`config.mk`:
```
export PLATFORM = ihp-sg13g2
export DESIGN_NAME = sync_fifo
export DESIGN_NICKNAME = d
export VERILOG_FILES = /design/src/rtl/fifo_pkg.sv /design/src/rtl/sync_fifo_ram.sv /design/src/rtl/sync_fifo.sv
export SDC_FILE = /design/constraint.sdc
export NUM_CORES = 1
export LEC_CHECK = 0
export BUFFER_PORTS_ARGS = -buffer_cell sg13g2_buf_2
export CORE_MARGIN = 24
export CORE_UTILIZATION = 35
export DETAILED_ROUTE_END_ITERATION = 7
export HOLD_SLACK_MARGIN = 0.12
export PLACE_DENSITY = 0.55
export SLEW_MARGIN = 20
export SYNTH_ARGS = -nofsm -noshare
export SYNTH_HDL_FRONTEND = slang
export SYNTH_SLANG_ARGS = --single-unit
```
`constraint.sdc`:
```
create_clock -name clk -period 2.9 [get_ports clk]
set_input_delay 0.58 -clock clk [delete_from_list [all_inputs] [get_ports clk]]
set_output_delay 0.58 -clock clk [all_outputs]
set_load 0.01 [all_outputs]
```
`src/rtl/fifo_pkg.sv`:
```
// Shared helpers and read-mode constants for the sync_fifo family.
package fifo_pkg;

   localparam bit FIFO_MODE_SHOWAHEAD  = 1'b1;
   localparam bit FIFO_MODE_REGISTERED = 1'b0;

   // Ceiling log2 with a floor of 1 so a width is never zero.
   function automatic int clog2(input int value);
      int result;
      result = 0;
      while ((1 << result) < value) result++;
      if (result < 1) result = 1;
      return result;
   endfunction

endpackage

```
`src/rtl/sync_fifo_ram.sv`:
```
// Storage array: synchronous write, asynchronous read, no reset.
module sync_fifo_ram #(
   parameter int WIDTH  = 140,
   parameter int DEPTH  = 4,
   parameter int ADDR_W = 2
) (
   input  logic              clk,
   input  logic              we,
   input  logic [ADDR_W-1:0] waddr,
   input  logic [WIDTH-1:0]  wdata,
   input  logic [ADDR_W-1:0] raddr,
   output logic [WIDTH-1:0]  rdata
);

   logic [WIDTH-1:0] mem [DEPTH];

   always_ff @(posedge clk) begin
      if (we) mem[waddr] <= wdata;
   end

   assign rdata = mem[raddr];

endmodule

```
`src/rtl/sync_fifo.sv`:
```
// Single-clock FIFO with arbitrary depth, show-ahead or registered read,
// occupancy count, threshold flags, flush and sticky error flags.
module sync_fifo
   import fifo_pkg::*;
#(
   parameter int FIFO_WIDTH = 140,
   parameter int FIFO_DEPTH = 4,
   parameter bit SHOW_AHEAD = FIFO_MODE_SHOWAHEAD,
   parameter int AF_LEVEL   = FIFO_DEPTH - 1,
   parameter int AE_LEVEL   = 1
) (
   input  logic                                 clk,
   input  logic                                 rst,
   input  logic                                 flush,
   input  logic                                 wren,
   input  logic [FIFO_WIDTH-1:0]                wrdata,
   input  logic                                 rden,
   output logic [FIFO_WIDTH-1:0]                rddata,
   output logic                                 empty,
   output logic                                 full,
   output logic                                 almost_empty,
   output logic                                 almost_full,
   output logic [clog2(FIFO_DEPTH+1)-1:0]       usedw,
   output logic                                 overflow,
   output logic                                 underflow
);

   localparam int CNT_W = clog2(FIFO_DEPTH + 1);
   localparam int PTR_W = clog2(FIFO_DEPTH);
   localparam logic [PTR_W-1:0] PTR_LAST = PTR_W'(FIFO_DEPTH - 1);
   localparam logic [CNT_W-1:0] CNT_MAX  = CNT_W'(FIFO_DEPTH);

   logic [PTR_W-1:0]      wr_ptr;
   logic [PTR_W-1:0]      rd_ptr;
   logic [CNT_W-1:0]      count;
   logic                  wr_acc;
   logic                  rd_acc;
   logic                  ram_we;
   logic [FIFO_WIDTH-1:0] ram_rdata;

   assign empty        = (count == '0);
   assign full         = (count == CNT_MAX);
   assign almost_empty = (32'(count) <= 32'(AE_LEVEL));
   assign almost_full  = (32'(count) >= 32'(AF_LEVEL));
   assign usedw        = count;

   assign wr_acc = wren && !full;
   assign rd_acc = rden && !empty;
   assign ram_we = wr_acc && !rst && !flush;

   always_ff @(posedge clk) begin
      if (rst || flush) begin
         wr_ptr    <= '0;
         rd_ptr    <= '0;
         count     <= '0;
         overflow  <= 1'b0;
         underflow <= 1'b0;
      end else begin
         // Pointers wrap at the true depth so non-power-of-two sizes work.
         if (wr_acc) wr_ptr <= (wr_ptr == PTR_LAST) ? '0 : wr_ptr + 1'b1;
         if (rd_acc) rd_ptr <= (rd_ptr == PTR_LAST) ? '0 : rd_ptr + 1'b1;
         case ({wr_acc, rd_acc})
            2'b10:   count <= count + 1'b1;
            2'b01:   count <= count - 1'b1;
            default: count <= count;
         endcase
         if (wren && full)  overflow  <= 1'b1;
         if (rden && empty) underflow <= 1'b1;
      end
   end

   sync_fifo_ram #(
      .WIDTH  (FIFO_WIDTH),
      .DEPTH  (FIFO_DEPTH),
      .ADDR_W (PTR_W)
   ) u_ram (
      .clk   (clk),
      .we    (ram_we),
      .waddr (wr_ptr),
      .wdata (wrdata),
      .raddr (rd_ptr),
      .rdata (ram_rdata)
   );

   if (SHOW_AHEAD == FIFO_MODE_SHOWAHEAD) begin : g_show_ahead
      // Gate with empty so stale memory is never presented.
      assign rddata = empty ? '0 : ram_rdata;
   end else begin : g_registered
      logic [FIFO_WIDTH-1:0] rd_q;
      always_ff @(posedge clk) begin
         if (rst || flush) rd_q <= '0;
         else if (rd_acc)  rd_q <= ram_rdata;
      end
      assign rddata = rd_q;
   end

endmodule

```
==> results.cfg <==
[drt]
remaining_drc_errors = 0
avgViaCountPerCell = 5.56
post_drt_wl_per_cell_um = 34.9
wl_metal4_um = 419
wl_mm = 91.4
metal2Wirelength_mm = 46.3
wl_metal3_mm = 44.7
num_vias = 14536
ant_nets = 0
drt-initial-drc-count = 489
first_pass_iters = 4

[critical_path]
critical_path_class = flop to output port
path_cells = buf_8, buf_2, buf_2, mux4_1, nor2b_1, buf_2
crit_fanout = 8
critical-path-top-delay-family = buffers and inverters
cpMostUsedCell = buf_2
cpPeakStageDelay_ps = 460
cp-start-kind = flop
cp_data_arrival_time_ps = 1960
crit_buf_inv = 4
cp_data_required_time_ps = 2320
end_kind = output port
slowest_stage = dfrbpq_1

[clock_tree]
cts-resized-gates = 0
worstSkewPairLatency_ps = 340
cts_buffers = 89
tritoncts = done
cts-root-buf = buf_16
path_clk_slew_ps = 20
postCtsHoldBufs = 0
htreeDepth = 4
cts_buffer_depth = 3
cts_setup_buffers = 0
cts_sinks = 571

[sta]
worst_slew_pin_slew_ps = 444
finalHoldWorstSlack_ps = 285
finClkSkew_ps = 17.4
slew_headroom_pct = 82.3
final_max_slew_viol_count = 0
drv_fanout = 1
fmax_mhz = 393
finalHoldViolCount = 0
rsz0062_at_grt = false
finalCriticalPeriod_ps = 2540
setup_viol_count_final = 0
period_share_pct = 87.6
setup_tns_ps = 0

[synthesis]
synthCells = 1581
synth_common_cells = dfrbpq_1, mux2_1, nor2b_1
netlist_area_um2 = 47700
ys_types = 30
yosys_most_used_dff = dfrbpq_1
synth.most_common_cell = dfrbpq_1
synth_top_cell_by_area = dfrbpq_1
synth_seq_cells = 571
synth.yosys.seq_area_share_pct = 58.6
synth_warnings = 1
yosys.area.top_type_share_pct = 58.6
synth.area.top_cells = dfrbpq_1, mux2_1, mux4_1
avgSynthCellArea_um2 = 30.2

[die]
die_w_um = 417
fp.dieH_um = 417
initial_core_util_pct = 35.3
pin_count = 294
dieArea_um2 = 174000
core.rowCount = 97
taps = 0
core-area_um2 = 135000

[global_route]
grt_pass1_wl_mm = 134
grt_max_degree = 17
grt_usage_pct = 6.80
grt_overflow = 0
antenna_found_initial = 0
grt_pass1_vias = 17037

[placement]
place_inst = 2517
gp_congestion = 0.529
io_buffers = 293
dp_hpwl_mm = 69.5

[pwr]
vdd_drop_max_mv = 4.30
p_per_area_nw_per_um2 = 364
leakage_nw = 5240

[hold_path]
hp-class = flop to flop

[cells_and_area]
final_cells = 2615
drive_gt1_share_pct = 17.9
n_antenna_cell = 0
nets = 2753
syn2layout_area_growth_pct = 21.8

[status]
violations = max-fanout violations
status = finished with violations

[run]
maxCapViolCount = 0
-- registers in the layout, summed over array words and instances (netlist names), named ones only --
register   flops
u_ram.mem    560
usedw          3
rd_ptr         2
wr_ptr         2
overflow       1
underflow      1
-- area by class of cell --
| cell class | count | area [um^2] |
|---|---|---|
| Clock buffer | 98 | 4450 |
| Fill cell | 7694 | 77200 |
| Inverter | 1 | 5.44 |
| Multi-Input combinational cell | 889 | 17300 |
| Sequential cell | 571 | 28000 |
| Tie cell | 571 | 4140 |
| Timing Repair Buffer | 485 | 4310 |
-- where the power goes --
group,total [W],switching (W),internal [W]
combinational,0.00165,0.000571,0.00108
sequential,0.0122,0.000307,0.0119
clock,0.00735,0.00244,0.00490
total,0.0212,0.00332,0.0178
-- layer usage --
metal | part of all wire, % | track usage [%]
Metal5 | 0.0066 | 0
Metal3 | 49 | 12.2
Metal2 | 51 | 15.3
Metal4 | 0.46 | 0
-- cells in the final DEF, fill, tap and decap left out, drive strengths merged --
master,netlist,final
a21o,1,1
a21oi,10,10
a22oi,1,1
and2,1,1
and3,2,2
and4,1,1
buf,119,583
dfrbpq,571,571
inv,1,1
mux2,560,560
mux4,140,140
nand2,3,3
nand2b,3,3
nand3b,3,3
nor2,13,13
nor2b,141,141
nor3,1,1
nor4,1,1
o21ai,1,1
or2,2,2
tiehi,1,571
xnor2,2,2
xor2,3,3
-- metrics by stage --
stage	util (%)	setup slack [ps]	area, um^2	power, W
2_1_floorplan	-	1420	51900	0.0134
3_3_place_gp	39.7	692	53700	0.0139
3_5_place_dp	39.7	688	53700	0.0139
4_1_cts	43.0	315	58100	0.0213
5_1_grt	43.0	78.4	58100	0.0218
6_report	43.0	358	58100	0.0212
-- cells by family (layout without fill, tap and decap cells) --
kind of cell	after synthesis	in the layout	share of synthesized area [%]
muxes	700	700	32.5
DFF	571	571	58.6
and+or+nand+nor	171	171	3.25
buffers and inverters	120	584	5.22
AOI/OAI and AO/OA	13	13	0.281
xor gates and xnor gates	5	5	0.152
other	1	571	0.0152
-- path summary, 6_finish.rpt --
kind                                end  cells after the start  slack, ps                   from
max                          rddata[19]                      6        360                   flop
min reg2reg       overflow$_SDFFE_PP0P_                      2        290  overflow$_SDFFE_PP0P_
min               overflow$_SDFFE_PP0P_                      2        290  overflow$_SDFFE_PP0P_
max reg2reg  u_ram.mem[2][82]$_DFFE_PP_                      7       1190  usedw[0]$_SDFFE_PP0P_
-- worst register-to-register path: stages (launching register included) --
cell,delay [ps]
dfrbpq_1,240
nor2_2,100
a21oi_2,90
and3_1,390
buf_8,200
buf_2,170
buf_2,190
mux2_1,190
Power figures use the tool's default switching activity.
